File: config.mk
export PLATFORM = asap7
export DESIGN_NAME = tengbe_rx_snap_capture_flat
export DESIGN_NICKNAME = d
export VERILOG_FILES = /design/src/rtl/tengbe_rx_snap_capture_if.sv /design/src/rtl/tengbe_rx_snap_capture.sv /design/src/flat_wrapper.sv
export SDC_FILE = /design/constraint.sdc
export NUM_CORES = 1
export LEC_CHECK = 0
export BUFFER_PORTS_ARGS = -buffer_cell BUFx2_ASAP7_75t_R
export CAP_MARGIN = 20
export CORE_MARGIN = 2.5
export CORE_UTILIZATION = 50
export CORNER = BC
export DETAILED_ROUTE_END_ITERATION = 16
export PLACE_DENSITY = 0.81
export SLEW_MARGIN = 30
export SYNTH_ARGS = -nofsm -noshare
export SYNTH_HDL_FRONTEND = slang
export SYNTH_SLANG_ARGS = --single-unit
File: constraint.sdc
# times in ps, capacitances in fF
create_clock -name user_clk -period 230 [get_ports user_clk]
set_input_delay 23 -clock user_clk [delete_from_list [all_inputs] [get_ports user_clk]]
set_output_delay 23 -clock user_clk [all_outputs]
set_load 1 [all_outputs]
File: src/rtl/tengbe_rx_snap_capture_if.sv
// ---------------------------------------------------------------------------
// tengbe_rx_snap_capture_if
// BRAM write bus between the RX snapshot capture controller and the
// snapshot BRAM.
//   bram_addr : BRAM write address (ADDR_WIDTH)
//   bram_data : BRAM write data    (DATA_WIDTH)
//   bram_we   : BRAM write enable
// modport master : capture controller (drives the bus)
// modport slave  : BRAM side (observes the bus)
// ---------------------------------------------------------------------------
interface tengbe_rx_snap_capture_if #(
  parameter int ADDR_WIDTH = 11,
  parameter int DATA_WIDTH = 64
);
  logic [ADDR_WIDTH-1:0] bram_addr;
  logic [DATA_WIDTH-1:0] bram_data;
  logic                  bram_we;

  modport master (output bram_addr, output bram_data, output bram_we);
  modport slave  (input  bram_addr, input  bram_data, input  bram_we);
endinterface

File: src/rtl/tengbe_rx_snap_capture.sv
// ---------------------------------------------------------------------------
// tengbe_rx_snap_capture
// Capture controller for the 10GbE receive snapshot. On a rising edge of
// ctrl[0] it arms, waits for the (optional) trigger, then writes one window
// of 2^ADDR_WIDTH qualified RX words into the snapshot BRAM and reports
// progress through a status word.
// Ports:
//   user_clk  : sole clock
//   user_rst  : asynchronous active-high reset
//   ctrl      : [0] arm (edge), [1] trig_en, [2] valid_qual
//   rx_data   : RX data word
//   rx_valid  : RX data-valid qualifier
//   trig      : external trigger level
//   bram      : BRAM write bus (master modport), all outputs registered
//   status    : [31] done, [30] busy, [ADDR_WIDTH:0] words written
// ---------------------------------------------------------------------------
module tengbe_rx_snap_capture #(
  parameter int ADDR_WIDTH = 11,
  parameter int DATA_WIDTH = 64
) (
  input  logic                            user_clk,
  input  logic                            user_rst,
  input  logic [31:0]                     ctrl,
  input  logic [DATA_WIDTH-1:0]           rx_data,
  input  logic                            rx_valid,
  input  logic                            trig,
  tengbe_rx_snap_capture_if.master        bram,
  output logic [31:0]                     status
);

  typedef enum logic [1:0] {
    IDLE    = 2'd0,
    ARMED   = 2'd1,
    CAPTURE = 2'd2,
    DONE    = 2'd3
  } state_t;

  // Address of the final word in the window; writing it ends the capture.
  localparam logic [ADDR_WIDTH:0] LAST_ADDR = {1'b0, {ADDR_WIDTH{1'b1}}};

  state_t                  state_reg, state_next;
  logic                    ctrl_q_reg;
  logic [ADDR_WIDTH:0]     count_reg, count_next;
  logic [ADDR_WIDTH-1:0]   bram_addr_reg;
  logic [DATA_WIDTH-1:0]   bram_data_reg;
  logic                    bram_we_reg;
  logic [31:0]             status_reg, status_next;

  logic arm_pulse;
  logic qual;
  logic start;
  logic accept;

  // Only bits [2:0] of the control word carry meaning.
  logic unused_ctrl_bits;
  assign unused_ctrl_bits = ^ctrl[31:3];

  assign arm_pulse = ctrl[0] & ~ctrl_q_reg;
  assign qual      = rx_valid | ~ctrl[2];
  assign start     = ctrl[1] ? trig : 1'b1;

  // Next-state / sample-accept logic. arm_pulse outranks everything so a
  // re-arm aborts a capture in progress without writing on that cycle.
  always_comb begin
    state_next = state_reg;
    count_next = count_reg;
    accept     = 1'b0;
    if (arm_pulse) begin
      state_next = ARMED;
      count_next = '0;
    end else begin
      unique case (state_reg)
        IDLE: ;
        ARMED: begin
          // An unqualified trigger is dropped, not remembered.
          if (start && qual) begin
            accept     = 1'b1;
            count_next = count_reg + 1'b1;
            state_next = CAPTURE;
          end
        end
        CAPTURE: begin
          if (qual) begin
            accept     = 1'b1;
            count_next = count_reg + 1'b1;
            if (count_reg == LAST_ADDR) state_next = DONE;
          end
        end
        DONE: ;
        default: state_next = IDLE;
      endcase
    end
  end

  // Status mirrors the current state/count, so it lags them by one cycle.
  always_comb begin
    status_next                 = '0;
    status_next[31]             = (state_reg == DONE);
    status_next[30]             = (state_reg == ARMED) || (state_reg == CAPTURE);
    status_next[ADDR_WIDTH:0]   = count_reg;
  end

  always_ff @(posedge user_clk or posedge user_rst) begin
    if (user_rst) begin
      state_reg     <= IDLE;
      ctrl_q_reg    <= 1'b0;
      count_reg     <= '0;
      bram_addr_reg <= '0;
      bram_data_reg <= '0;
      bram_we_reg   <= 1'b0;
      status_reg    <= '0;
    end else begin
      state_reg   <= state_next;
      ctrl_q_reg  <= ctrl[0];
      count_reg   <= count_next;
      bram_we_reg <= accept;
      status_reg  <= status_next;
      // Address/data hold their last values between writes.
      if (accept) begin
        bram_addr_reg <= count_reg[ADDR_WIDTH-1:0];
        bram_data_reg <= rx_data;
      end
    end
  end

  assign bram.bram_addr = bram_addr_reg;
  assign bram.bram_data = bram_data_reg;
  assign bram.bram_we   = bram_we_reg;
  assign status         = status_reg;

endmodule

File: src/flat_wrapper.sv
// flat-port wrapper written by rule: the top's interface ports become plain ports
module tengbe_rx_snap_capture_flat 
#(
  parameter int ADDR_WIDTH = 11,
  parameter int DATA_WIDTH = 64
)
  (user_clk, user_rst, ctrl, rx_data, rx_valid, trig, status, bram_bram_addr, bram_bram_data, bram_bram_we);
  tengbe_rx_snap_capture_if #(.ADDR_WIDTH(ADDR_WIDTH), .DATA_WIDTH(DATA_WIDTH)) bram_i ();
  input  logic user_clk;
  input  logic user_rst;
  input  logic [31:0] ctrl;
  input  logic [DATA_WIDTH-1:0] rx_data;
  input  logic rx_valid;
  input  logic trig;
  output logic [31:0] status;
  output wire logic [$bits(bram_i.bram_addr)-1:0] bram_bram_addr;
  output wire logic [$bits(bram_i.bram_data)-1:0] bram_bram_data;
  output wire logic [$bits(bram_i.bram_we)-1:0] bram_bram_we;
  assign bram_bram_addr = bram_i.bram_addr;
  assign bram_bram_data = bram_i.bram_data;
  assign bram_bram_we = bram_i.bram_we;
  tengbe_rx_snap_capture #(.ADDR_WIDTH(ADDR_WIDTH), .DATA_WIDTH(DATA_WIDTH)) u_core (.user_clk(user_clk), .user_rst(user_rst), .ctrl(ctrl), .rx_data(rx_data), .rx_valid(rx_valid), .trig(trig), .bram(bram_i), .status(status));
endmodule
File: asap7_excerpts/config.mk
# From asap7/config.mk (excerpt)
# A value set with ?= is a default, which the design's own settings replace.
export DONT_USE_CELLS          = *x1p*_ASAP7* *xp*_ASAP7*
export DONT_USE_CELLS          += SDF* ICG*
export MIN_ROUTING_LAYER       ?= M2
export MIN_CLK_ROUTING_LAYER   ?= M4
export MAX_ROUTING_LAYER       ?= M7
File: asap7_excerpts/tech.lef
# From asap7/lef/asap7_tech_1x_201209.lef (excerpt)
LAYER M1
  TYPE ROUTING ;
  DIRECTION VERTICAL ;
  PITCH 0.036 ;
  WIDTH 0.018 ;
END M1
LAYER M2
  TYPE ROUTING ;
  DIRECTION HORIZONTAL ;
  WIDTH 0.018 ;
  PITCH 0.045 0.036 ;
END M2
LAYER M3
  TYPE ROUTING ;
  DIRECTION VERTICAL ;
  PITCH 0.036 ;
  WIDTH 0.018 ;
END M3
LAYER M4
  TYPE ROUTING ;
  DIRECTION HORIZONTAL ;
  PITCH 0.048 ;
  WIDTH 0.024 ;
END M4
LAYER M5
  TYPE ROUTING ;
  DIRECTION VERTICAL ;
  PITCH 0.048 ;
  WIDTH 0.024 ;
END M5
LAYER M6
  TYPE ROUTING ;
  DIRECTION HORIZONTAL ;
  PITCH 0.064 ;
  WIDTH 0.032 ;
END M6
LAYER M7
  TYPE ROUTING ;
  DIRECTION VERTICAL ;
  PITCH 0.064 ;
  WIDTH 0.032 ;
  TYPE ROUTING ;
  DIRECTION VERTICAL ;
END M7
# From asap7/lef/asap7sc7p5t_28_R_1x_220121a.lef (excerpt)
SITE asap7sc7p5t
  CLASS CORE ;
  SIZE 0.054 BY 0.270 ;
END asap7sc7p5t
File: asap7_excerpts/setRC.tcl
# From asap7/setRC.tcl (excerpt)
# Resistance in kohm and capacitance in fF, per um of wire. Final timing uses extracted values instead.
set_layer_rc -layer M2 -resistance 4.62311E-02 -capacitance 1.84542E-01
set_layer_rc -layer M3 -resistance 3.63251E-02 -capacitance 1.53955E-01
set_layer_rc -layer M4 -resistance 2.03083E-02 -capacitance 1.89434E-01
set_layer_rc -layer M5 -resistance 1.93005E-02 -capacitance 1.71593E-01
set_layer_rc -layer M6 -resistance 1.18619E-02 -capacitance 1.76146E-01
set_layer_rc -layer M7 -resistance 1.25311E-02 -capacitance 1.47030E-01
set_wire_rc -signal -resistance 3.23151E-02 -capacitance 1.73323E-01
set_wire_rc -clock -resistance 5.13971E-02 -capacitance 1.44549E-01
File: asap7_excerpts/cells.lib
/* Parts of the Liberty data used for synthesis and timing (excerpt, values as in the source). It
   holds, for a selection of cell families, the type with the most total area after synthesis of run
   1. It also covers part of the worst setup path after layout of run 1. Some of that path's arcs
   have their delay table, in full. Where several tables fit an arc's edges, the slowest sets its
   delay; tables that set no delay on this path are left out. Units and nominal conditions, the same
   in each file, are given once. Everything else is left out. */
/* asap7/lib/NLDM/asap7sc7p5t_INVBUF_RVT_FF_nldm_220122.lib.gz */
library (asap7sc7p5t_INVBUF_RVT_FF_nldm_211120) {
  delay_model : table_lookup;
  capacitive_load_unit (1,ff);
  leakage_power_unit : "1pW";
  time_unit : "1ps";
  voltage_unit : "1V";
  nom_temperature : 0;
  nom_voltage : 0.77;
  operating_conditions (PVT_0P77V_0C) {
    process : 1;
    temperature : 0;
    voltage : 0.77;
  }
  cell (BUFx2_ASAP7_75t_R) {
    area : 0.0729;
    leakage_power () {
      value : 86.9786;
    }
    pin (Y) {
      direction : output;
      function : "A";
      max_capacitance : 92.16;
    }
    pin (A) {
      direction : input;
      capacitance : 0.577042;
    }
  }
  cell (INVx1_ASAP7_75t_R) {
    area : 0.04374;
    leakage_power () {
      value : 32.6162;
    }
    pin (Y) {
      direction : output;
      function : "!A";
      max_capacitance : 46.08;
    }
    pin (A) {
      direction : input;
      capacitance : 0.683716;
    }
  }
}
/* asap7/lib/NLDM/asap7sc7p5t_OA_RVT_FF_nldm_211120.lib.gz */
library (asap7sc7p5t_OA_RVT_FF_nldm_211120) {
  lu_table_template (delay_template_7x7_x1) {
    variable_1 : input_net_transition;
    variable_2 : total_output_net_capacitance;
  }
  cell (OA21x2_ASAP7_75t_R) {
    area : 0.10206;
    leakage_power () {
      value : 118.393;
    }
    pin (Y) {
      direction : output;
      function : "(A1 * B) + (A2 * B)";
      max_capacitance : 92.16;
      timing () {
        related_pin : "B";
        timing_sense : positive_unate;
        timing_type : combinational;
        when : "(A1 * !A2)";
        cell_rise (delay_template_7x7_x1) {
          index_1 ("5, 10, 20, 40, 80, 160, 320");
          index_2 ("1.44, 2.88, 5.76, 11.52, 23.04, 46.08, 92.16");
          values ( \
            "16.2206, 18.7715, 23.1502, 31.1067, 46.4611, 76.8978, 137.659", \
            "17.1387, 19.688, 24.067, 32.0298, 47.3849, 77.8255, 138.587", \
            "18.9316, 21.4773, 25.8598, 33.8223, 49.1643, 79.6105, 140.368", \
            "21.713, 24.3251, 28.7729, 36.8195, 52.1936, 82.6403, 143.418", \
            "25.7161, 28.3808, 32.8934, 40.9589, 56.4464, 86.9932, 147.727", \
            "31.0501, 33.8855, 38.5195, 46.6284, 62.1785, 92.6434, 153.608", \
            "37.5161, 40.666, 45.6937, 54.1401, 69.7116, 100.244, 161.192" \
          );
        }
      }
    }
    pin (A1) {
      direction : input;
      capacitance : 0.618357;
    }
    pin (A2) {
      direction : input;
      capacitance : 0.64849;
    }
    pin (B) {
      direction : input;
      capacitance : 0.636321;
    }
  }
}
/* asap7/lib/NLDM/asap7sc7p5t_SIMPLE_RVT_FF_nldm_211120.lib.gz */
library (asap7sc7p5t_SIMPLE_RVT_FF_nldm_250407) {
  cell (OR2x2_ASAP7_75t_R) {
    area : 0.08748;
    cell_leakage_power : 106.799;
    leakage_power () {
      value : 106.799;
    }
    pin (Y) {
      direction : output;
      function : "(A) + (B)";
      max_capacitance : 92.16;
    }
    pin (A) {
      direction : input;
      capacitance : 0.574119;
    }
    pin (B) {
      direction : input;
      capacitance : 0.572042;
    }
  }
}
/* asap7/lib/NLDM/asap7sc7p5t_SEQ_RVT_FF_nldm_220123.lib */
library (asap7sc7p5t_SEQ_RVT_FF_nldm_220123) {
  lu_table_template (delay_template_7x7) {
    variable_1 : input_net_transition;
    variable_2 : total_output_net_capacitance;
  }
  cell (DFFASRHQNx1_ASAP7_75t_R) {
    area : 0.37908;
    leakage_power () {
      value : 190.671;
    }
    pin (QN) {
      direction : output;
      function : "IQN";
      max_capacitance : 46.08;
      timing () {
        related_pin : "CLK";
        timing_sense : non_unate;
        timing_type : rising_edge;
        cell_rise (delay_template_7x7) {
          index_1 ("5, 10, 20, 40, 80, 160, 320");
          index_2 ("0.72, 1.44, 2.88, 5.76, 11.52, 23.04, 46.08");
          values ( \
            "36.9439, 40.4758, 46.3054, 55.9834, 72.4464, 103.23, 163.707", \
            "38.459, 42.001, 47.8334, 57.5094, 74.0094, 104.727, 165.441", \
            "41.1668, 44.7092, 50.5411, 60.2201, 76.7139, 107.432, 168.159", \
            "45.1073, 48.6359, 54.4694, 64.1477, 80.6348, 111.372, 172.001", \
            "50.24, 53.786, 59.6159, 69.2883, 85.7843, 116.456, 177.253", \
            "56.9003, 60.432, 66.263, 75.9417, 92.3965, 123.158, 183.723", \
            "64.9872, 68.507, 74.3301, 83.9773, 100.474, 131.281, 191.669" \
          );
        }
      }
    }
    pin (CLK) {
      direction : input;
      capacitance : 0.503152;
    }
    pin (D) {
      direction : input;
      capacitance : 0.623429;
    }
    pin (RESETN) {
      direction : input;
      capacitance : 0.802909;
    }
    pin (SETN) {
      direction : input;
      capacitance : 1.16446;
    }
    ff (IQN,IQNN) {
      clear : "!SETN";
      clocked_on : "CLK";
      next_state : "!D";
      preset : "!RESETN";
    }
  }
}
; ---- Use of the excerpt's cells after synthesis of run 1
[synth_cell_usage]
columns = cell, count, area_um2
row1 = DFFASRHQNx1, 105, 39.803
row2 = OA21x2, 80, 8.165
row3 = OR2x2, 65, 5.686
row4 = INVx1, 107, 4.680
row5 = BUFx2, 25, 1.822
row6 = other types (24), 75, 7.800
row7 = total, 457, 67.957

; ---- Worst setup path after layout of run 1, arc by arc
; With extracted wires. A load is pins plus wire; the timer also models wire resistance, so a delay can differ from the table's value at that load.
[layout_path_start]
path_kind = reg2reg
launch_clk_at_ps = 48.1
[layout_arcs]
columns = cell, pins, edges, input_wire_delay_ps, input_transition_ps, fanout, load_cap_fF, cell_delay_ps
row1 = DFFASRHQNx1, CLK -> QN, rise -> rise, 0.0, 20.5, 5, 4.83, 56.8
row2 = AO211x2, C -> Y, rise -> rise, 0.7, 40.4, 1, 0.68, 23.5
row3 = AO221x1, B1 -> Y, rise -> rise, 0.1, 7.2, 3, 3.88, 27.2
row4 = BUFx6f, A -> Y, rise -> rise, 0.4, 28.4, 52, 39.12, 19.8
row5 = OR2x2, B -> Y, rise -> rise, 42.0, 134.3, 1, 0.77, 29.9
row6 = OA21x2, B -> Y, rise -> rise, 0.1, 9.6, 1, 0.91, 16.1
[layout_capture]
t_arrival_ps = 264.7
required_time_ps = 264.9
slack_ps = 0.2

==> impl_metrics.json, run 1 <==
{
  "outcome": "completed",
  "synth_area_per_cell_um2": 0.149,
  "layout_min_cycle_time_ps": 230,
  "largest_reg_flops": 64,
  "grt_use_total_pct": 7.68,
  "irDropWorstVdd_v": 0.0108,
  "numCtsBuffers": 9,
  "top_usage_layer": "M3",
  "yosysWarnings": 1,
  "grt_pass1_vias": 4953,
  "drt-total-wl_um": 1770,
  "synth_most_common_cell": "INVx1",
  "end_kind": "flop",
  "netSwitchingPower_mw": 0.983,
  "startpoint_type": "flop",
  "die_h_um": 16.7,
  "synth_top_area_share_pct": 58.6,
  "use_m3_pct": 15.4,
  "rsz0062_at_grt": "false",
  "core_um2": 132,
  "ctsLongestPathBuffers": 2,
  "synth_area_um2": 68.0,
  "portBuffers": 160,
  "worst_pin_slew_ps": 134,
  "setup_viol": 0,
  "viasPerCell": 5.87,
  "critPathRequiredTime_ps": 265,
  "ant_nets": 0,
  "dp_slack_ps": 28.1,
  "postSynthCellCount": 457,
  "syn2layout_area_growth_pct": 36.1,
  "nets": 892,
  "yosys-top-cells-area": "DFFASRHQNx1 59%, OA21x2 12%, OR2x2 8.4%",
  "fp.dieW_um": 16.7,
  "antennaDiodeCount": 0,
  "p_leak_nw": 45.1,
  "drt_pass1_iterations": 4,
  "synth_cell_types": 29,
  "yosysSeqAreaShare_pct": 58.6,
  "r2r_setup_slack_ps": 0.2,
  "cts_tree": "done",
  "seq_power_share_pct": 38.5,
  "path_clk_slew_ps": 20,
  "relSlewSlack_pct": 58.0,
  "overflow": 0,
  "crit_fanout": 52,
  "pwr-share-clk_pct": 13.7,
  "routabilityCongestion": 0.552,
  "synth_seq_cells": 105,
  "start_util_pct": 51.6,
  "fmax_mhz": 4350,
  "drc_errors": 0,
  "arrival_ps": 265,
  "async_reset_ff_share_pct": 100,
  "crit_type": "reg -> reg",
  "m2_usage_pct": 14.6,
  "clock-skew-final_ps": 3.35,
  "period_share_pct": 99.9,
  "ys_top_cells_by_count": "107 x INVx1, 105 x DFFASRHQNx1, 80 x OA21x2",
  "finalHoldViolCount": 0,
  "dpl.hpwl_um": 1300,
  "clock-sinks": 105,
  "synthFlopType": "DFFASRHQNx1",
  "swShare_pct": 32.4,
  "slew_viol_final": 0,
  "grtUsagem4_pct": 4.07,
  "die_area_um2": 277,
  "h-tree-depth": 3,
  "drive_gt1_share_pct": 52.4,
  "clk_latency_ps": 49,
  "num_io_pins": 208,
  "pwr-share-comb_pct": 47.8,
  "avgRoutedWirePerCell_um": 2.01,
  "root_buffer": "BUFx4",
  "drtIter0Drc": 106,
  "via_count": 5168,
  "powerDensity_nw_per_um2": 32800,
  "fp-row-count": 42,
  "p_int_mw": 2.05,
  "grt_pass1_wl_um": 2690,
  "cap_violations": 0,
  "grt_max_degree": 64,
  "setup-tns-final_ps": 0,
  "synth_top_cell_by_area": "DFFASRHQNx1",
  "setup_ws_ps": 0.160,
  "hold_class": "in -> reg"
}
## placed cells by master (no fill, tap or decap), drive strengths merged
master     count
AND2           5
AND3           5
AO21           2
AO211          1
AO221          3
AOI21          1
AOI211         2
BUF          254
DFFASRHQN    105
INV          110
NAND2         14
NOR2           5
NOR3           1
OA21          80
OA211          3
OAI21          6
OR2           65
OR3            3
OR4            3
OR5            1
TIEHI        105
TIELO         18
XNOR2          3
XOR2           1
## layout make-up
type / instances / area [um^2]
flip-flops and latches: 105 / 39.8
fillers: 655 / 39.2
multi-input cells: 204 / 20.3
repair buffers: 240 / 17.9
tie cells: 123 / 5.38
inverters: 109 / 4.81
well taps: 84 / 2.45
clock buffers: 14 / 1.81
clock inverters: 1 / 0.0729
## per-layer routing
layer,routed length (um),vias up
M2,568,2736
M4,239,118
M5,127,0
M6,0,0
M3,836,414
M7,0,-
M1,-,1900
## critical path, stage by stage, from the launching register on
cell	delay, ps
DFFASRHQNx1	57
AO211x2	23
AO221x1	27
BUFx6f	20
OR2x2	30
OA21x2	16
## logic make-up (layout without fill, tap and decap cells)
kind of cell	count (synthesis)	in the layout	synth area share, %
AND/OR/NAND/NOR	102	102	13.3
other	2	123	0.129
AO/OA/AOI/OAI	98	98	15.5
XOR/XNOR	4	4	0.944
buffers and inverters	146	364	11.5
flip-flops	105	105	58.6
## power by group through the flow
stage	clock [mW]	sequential (mW)	combinational, mW
floorplan	0	1.18	1.01
global placement	0	1.19	1.39
detailed placement	0	1.19	1.41
CTS	0.417	1.17	1.44
global route	0.436	1.18	1.53
finish	0.414	1.17	1.45
## path summary, 6_finish.rpt
kind | start | end | cells past startpoint
max | u_core.state_reg[0] | u_core.bram.bram_data[40] | 5
max reg2reg | u_core.state_reg[0] | u_core.bram.bram_data[40] | 5
min | ctrl[2] | u_core.state_reg[1] | 4
min in group asynchronous | user_rst | u_core.bram.bram_data[15] | 4
min reg2reg | u_core.count_reg[11] | u_core.status[11] | 1
max in group asynchronous | user_rst | u_core.bram.bram_data[61] | 5
## timing repair
action / CTS / global route
hold buffers: 69 / 0
hold endpoints to repair: 87 / 0
setup endpoints to repair: 0 / 30
resized for setup: 0 / 0
setup buffers: 0 / 1
## metrics by stage
stage | instances | power, mW | util [%] | hold slack, ps | cell area (um^2)
after global placement | 795 | 2.58 | 64.9 | 27.0 | 85.5
after detailed placement | 795 | 2.60 | 64.9 | 27.5 | 85.5
after CTS | 879 | 3.03 | 70.2 | 1.15 | 92.4
after global routing | 880 | 3.15 | 70.2 | 1.66 | 92.5
final | 880 | 3.03 | 70.2 | 3.05 | 92.5
after floorplan | 578 | 2.19 | - | 13.0 | 73.2
(Power assumes the default switching activity.)
==> run 2: changes to the inputs <==
--- a/config.mk
+++ b/config.mk
@@ -5,13 +5,13 @@
 export SDC_FILE = /design/constraint.sdc
 export NUM_CORES = 1
 export LEC_CHECK = 0
-export BUFFER_PORTS_ARGS = -buffer_cell BUFx2_ASAP7_75t_R
+export BUFFER_PORTS_ARGS = -buffer_cell BUFx4_ASAP7_75t_R
 export CAP_MARGIN = 20
 export CORE_MARGIN = 2.5
-export CORE_UTILIZATION = 50
+export CORE_UTILIZATION = 54
 export CORNER = BC
 export DETAILED_ROUTE_END_ITERATION = 16
-export PLACE_DENSITY = 0.81
+export PLACE_DENSITY = 0.87
 export SLEW_MARGIN = 30
 export SYNTH_ARGS = -nofsm -noshare
 export SYNTH_HDL_FRONTEND = slang
==> constraint.sdc (replaced) <==
# times in ps, capacitances in fF
create_clock -name user_clk -period 281 [get_ports user_clk]
set_input_delay 28.1 -clock user_clk [delete_from_list [all_inputs] [get_ports user_clk]]
set_output_delay 28.1 -clock user_clk [all_outputs]
set_load 1 [all_outputs]
==> impl_metrics.json, run 2 (synthesized netlist as in run 1, its figures left out) <==
{
  "nets": 820,
  "clock-skew-final_ps": 3.63,
  "syn2layout_area_growth_pct": 34.6,
  "clk_latency_ps": 49,
  "h-tree-depth": 3,
  "drtIter0Drc": 158,
  "worstHoldEndpoint": "u_core.bram.bram_data[43]",
  "cap_violations": 0,
  "r2r_setup_slack_ps": 55,
  "root_buffer": "BUFx4",
  "arrival_ps": 261,
  "dp_slack_ps": 67.4,
  "irDropWorstVdd_v": 0.0177,
  "drc_errors": 0,
  "setup_viol": 0,
  "hold_class": "in -> reg",
  "end_kind": "flop",
  "core_um2": 121,
  "worstHoldStart": "rx_data[43]",
  "grt_pass1_wl_um": 2450,
  "r2r-end": "u_core.bram.bram_data[31]",
  "finalInstanceArea_um2": 91.5,
  "outcome": "completed",
  "num_io_pins": 208,
  "largest_reg_flops": 64,
  "portBuffers": 160,
  "fp-row-count": 40,
  "ctsLongestPathBuffers": 2,
  "drt_pass1_iterations": 4,
  "avgRoutedWirePerCell_um": 2.04,
  "p_int_mw": 1.78,
  "grt_use_total_pct": 7.39,
  "hold_depth": 3,
  "die_h_um": 16.2,
  "pwr-share-comb_pct": 50.2,
  "critPathRequiredTime_ps": 316,
  "overflow": 0,
  "finalHoldViolCount": 0,
  "rsz0062_at_grt": "false",
  "grt_pass1_vias": 4496,
  "relSlewSlack_pct": 39.8,
  "fmax_mhz": 4430,
  "pwr-share-clk_pct": 12.4,
  "antennaDiodeCount": 0,
  "reg2reg_from": "u_core.state_reg[1]",
  "reg2regPathDepth": 6,
  "powerDensity_nw_per_um2": 28200,
  "cts_setup_buffers": 0,
  "grt_max_degree": 106,
  "crit_fanout": 63,
  "path_clk_slew_ps": 22,
  "final_cell_mix": "169 x BUFx4, 106 x INVx1, 105 x DFFASRHQNx1, 105 x TIEHIx1, 80 x OA21x2",
  "clock-sinks": 105,
  "cts_hold_repair.buffers": 2,
  "setup-tns-final_ps": 0,
  "dpl.hpwl_um": 1310,
  "cts_resized": 0,
  "startpoint_type": "flop",
  "swShare_pct": 30.8,
  "placed_area_um2": 89.5,
  "power_mw": 2.58,
  "via_count": 4768,
  "drt-total-wl_um": 1640,
  "seq_power_share_pct": 37.4,
  "layout_min_cycle_time_ps": 226,
  "slew_viol_final": 0,
  "viasPerCell": 5.92,
  "crit_type": "reg -> reg",
  "setup_ws_ps": 55.3,
  "netSwitchingPower_mw": 0.793,
  "cts_tree": "done",
  "start_util_pct": 56.3,
  "layout_commonest_cell": "BUFx4",
  "routabilityCongestion": 0.552,
  "ant_nets": 0,
  "worst_pin_slew_ps": 193,
  "fp.dieW_um": 16.2,
  "numCtsBuffers": 9,
  "period_share_pct": 80.3,
  "fin_hold_ws_ps": 6.58,
  "die_area_um2": 263,
  "p_leak_nw": 47.1,
  "drive_gt1_share_pct": 47.7
}
## run 2: cell count changes in the layout (fill, tap and decap cells not counted), sizes merged
| cell | previous run | this run |
|---|---|---|
| INV | 110 | 112 |
| BUF | 254 | 181 |
## run 2: metal layers
layer	vias to the layer above	wire length (um)	track usage [%]
M1	1757	-	-
M2	2494	518	14.3
M3	394	722	13.7
M4	119	245	4.20
M5	4	154	4.49
M6	0	0	0
M7	-	0	0
## run 2: metrics by stage
step,instances,utilization (%)
after floorplan,578,-
after global placement,786,74.1
after detailed placement,786,74.1
after CTS,804,75.7
after global routing,805,75.8
final,805,75.8
## run 2: final cells by class
type,instances,area (um^2)
Multi-Input combinational cell,204,20.3
Tap cell,80,2.33
Sequential cell,105,39.8
Fill cell,606,29.2
Clock buffer,13,1.53
Tie cell,123,5.38
Timing Repair Buffer,168,17.1
Clock inverter,3,0.262
Inverter,109,4.81
## run 2: worst max path at each step
| stage | from | to | slack (ps) | cells past startpoint |
|---|---|---|---|---|
| 6_report | u_core.state_reg[1] | u_core.bram.bram_data[31] | 55 | 6 |
| 5_1_grt | u_core.state_reg[1] | u_core.bram.bram_data[60] | 54 | 6 |
| 4_1_cts | u_core.state_reg[1] | u_core.bram.bram_data[32] | 63 | 6 |
| 3_5_place_dp | u_core.state_reg[1] | u_core.bram.bram_data[32] | 67 | 6 |
| 3_3_place_gp | u_core.state_reg[1] | u_core.bram.bram_data[24] | 72 | 6 |
| 2_1_floorplan | user_rst | u_core.bram.bram_addr[0] | 60 | 1 |
## run 2: power groups by stage
stage	Sequential [mW]	Combinational (mW)	Clock, mW
after global routing	0.974	1.36	0.340
after CTS	0.963	1.31	0.325
final	0.962	1.29	0.320
after detailed placement	0.981	1.30	0
after floorplan	0.969	0.825	0
after global placement	0.977	1.29	0
## run 2: critical path: stages (launching register included)
cell and delay (ps):
DFFASRHQNx1 60, INVx2 12, AO211x2 18, AO221x1 27
INVx2 10, BUFx6f 24, OA21x2 29
==> run 3: changes to the inputs <==
--- a/config.mk
+++ b/config.mk
@@ -8,10 +8,10 @@
 export BUFFER_PORTS_ARGS = -buffer_cell BUFx4_ASAP7_75t_R
 export CAP_MARGIN = 20
 export CORE_MARGIN = 2.5
-export CORE_UTILIZATION = 54
+export CORE_UTILIZATION = 45
 export CORNER = BC
 export DETAILED_ROUTE_END_ITERATION = 16
-export PLACE_DENSITY = 0.87
+export PLACE_DENSITY = 0.78
 export SLEW_MARGIN = 30
 export SYNTH_ARGS = -nofsm -noshare
 export SYNTH_HDL_FRONTEND = slang
==> constraint.sdc (replaced) <==
# times in ps, capacitances in fF
create_clock -name user_clk -period 190 [get_ports user_clk]
set_input_delay 19 -clock user_clk [delete_from_list [all_inputs] [get_ports user_clk]]
set_output_delay 19 -clock user_clk [all_outputs]
set_load 1 [all_outputs]
==> impl_metrics.json, run 3 (synthesized netlist as in run 1, its figures left out) <==
{
  "grtUsagem4_pct": 3.59,
  "fp-row-count": 44,
  "reg2regPathDepth": 5,
  "m2_usage_pct": 14.2,
  "r2r-end": "u_core.bram.bram_data[58]",
  "clock-sinks": 105,
  "crit_fanout": 33,
  "p_int_mw": 2.70,
  "drtIter0Drc": 100,
  "avgRoutedWirePerCell_um": 1.98,
  "violations": "negative setup slack",
  "final_cell_mix": "169 x BUFx4, 106 x INVx1, 105 x DFFASRHQNx1, 105 x TIEHIx1, 80 x OA21x2",
  "top_usage_layer": "M3",
  "netSwitchingPower_mw": 1.23,
  "portBuffers": 160,
  "routabilityCongestion": 0.566,
  "swShare_pct": 31.3,
  "via_count": 5089,
  "viasPerCell": 5.67,
  "pwr-share-clk_pct": 11.6,
  "h-tree-depth": 3,
  "largest_reg_flops": 64,
  "dpl.hpwl_um": 1360,
  "layout_min_cycle_time_ps": 194,
  "critPathRequiredTime_ps": 226,
  "nets": 905,
  "crit_start": "u_core.state_reg[0]",
  "worst_pin_slew_ps": 91.7,
  "irDropWorstVdd_v": 0.00819,
  "core_um2": 145,
  "hold_class": "in -> async",
  "num_io_pins": 208,
  "grt_max_degree": 41,
  "power_mw": 3.93,
  "cts_tree": "done",
  "drive_gt1_share_pct": 53.6,
  "use_m3_pct": 14.4,
  "clk_latency_ps": 49,
  "cap_violations": 0,
  "period_share_pct": 102,
  "path_clk_slew_ps": 22,
  "clock-skew-final_ps": 3.71,
  "setup_ws_ps": -4.27,
  "powerDensity_nw_per_um2": 39700,
  "fmax_mhz": 5150,
  "arrival_ps": 230,
  "die_h_um": 17.3,
  "die_area_um2": 299,
  "antennaDiodeCount": 0,
  "p_leak_nw": 53.1,
  "finalHoldViolCount": 0,
  "drt_pass1_iterations": 4,
  "grt_use_total_pct": 7.13,
  "ctsLongestPathBuffers": 2,
  "rsz0062_at_grt": "true",
  "setup_viol": 26,
  "pwr-share-comb_pct": 52.7,
  "numCtsBuffers": 9,
  "grt_pass1_wl_um": 2700,
  "start_util_pct": 46.9,
  "drt-total-wl_um": 1780,
  "outcome": "complete, but fails checks",
  "grt_pass1_vias": 4972,
  "syn2layout_area_growth_pct": 45.5,
  "drc_errors": 0,
  "layout_commonest_cell": "BUFx4",
  "root_buffer": "BUFx4",
  "ant_nets": 0,
  "fill_cells": 675,
  "overflow": 0,
  "end_kind": "flop",
  "final_core_util_pct": 68.2,
  "reg2reg_from": "u_core.state_reg[0]",
  "crit_type": "reg -> reg",
  "seq_power_share_pct": 35.7,
  "startpoint_type": "flop",
  "r2r_setup_slack_ps": -4,
  "relSlewSlack_pct": 71.3,
  "fp.dieW_um": 17.3,
  "slew_viol_final": 0
}
## run 3: how the worst max path moves through the flow
stage	cells past startpoint	slack, ps	endpoint
floorplan	7	-4	u_core.bram.bram_data[37]
global placement	6	0.6	u_core.bram.bram_data[43]
detailed placement	6	0.5	u_core.bram.bram_data[25]
CTS	6	2	u_core.bram.bram_data[55]
global route	6	-6	u_core.bram.bram_data[33]
finish	5	-4	u_core.bram.bram_data[58]
## run 3: worst max-delay path: stages, from the launching register on
cell and delay [ps]:
DFFASRHQNx1 56, AO211x2 22, AO221x2 31, INVx3 14
BUFx10 22, OA21x2 22
## run 3: per-stage QoR
stage | area [um^2] | setup WS (ps) | std cells | hold slack, ps | TNS (ps)
global route | 98.9 | -5.74 | 898 | 1.27 | -174
CTS | 98.4 | 2.48 | 896 | 0.591 | 0
detailed placement | 91.6 | 0.471 | 812 | 27.0 | 0
finish | 98.9 | -4.27 | 898 | 0.921 | -43.8
floorplan | 73.3 | -3.76 | 578 | 9.03 | -225
global placement | 91.6 | 0.597 | 812 | 26.9 | 0
## run 3: layout make-up
type	count	area, um^2	area share [%]
clock buffers	11	1.22	1.24
tie cells	123	5.38	5.44
repair buffers	253	24.2	24.5
clock inverters	5	0.452	0.457
inverters	109	4.83	4.88
flip-flops and latches	105	39.8	40.3
well taps	88	2.57	2.60
multi-input cells	204	20.4	20.6
## run 3: timing repair
| item | in CTS | in global routing |
|---|---|---|
| resized for setup | 3 | 7 |
| setup buffers | 0 | 2 |
| pin swaps | 0 | 3 |
| hold endpoints to repair | 89 | 0 |
| endpoints found under the setup margin | 25 | 73 |
| hold buffers | 68 | 0 |
| cloned | 0 | 0 |
## run 3: per-layer routing
| layer | wire (um) | part of all wire, % |
|---|---|---|
| M2 | 608 | 34 |
| M3 | 840 | 47 |
| M4 | 226 | 13 |
| M5 | 106 | 6.0 |
| M6 | 0 | 0 |
| M7 | 0 | 0 |
## run 3: power by group through the flow
stage | Combinational, mW | Clock (mW) | Sequential, mW
finish | 2.07 | 0.456 | 1.40
global route | 2.17 | 0.490 | 1.42
CTS | 2.06 | 0.466 | 1.40
detailed placement | 2.01 | 0 | 1.43
global placement | 1.99 | 0 | 1.42
floorplan | 1.22 | 0 | 1.43
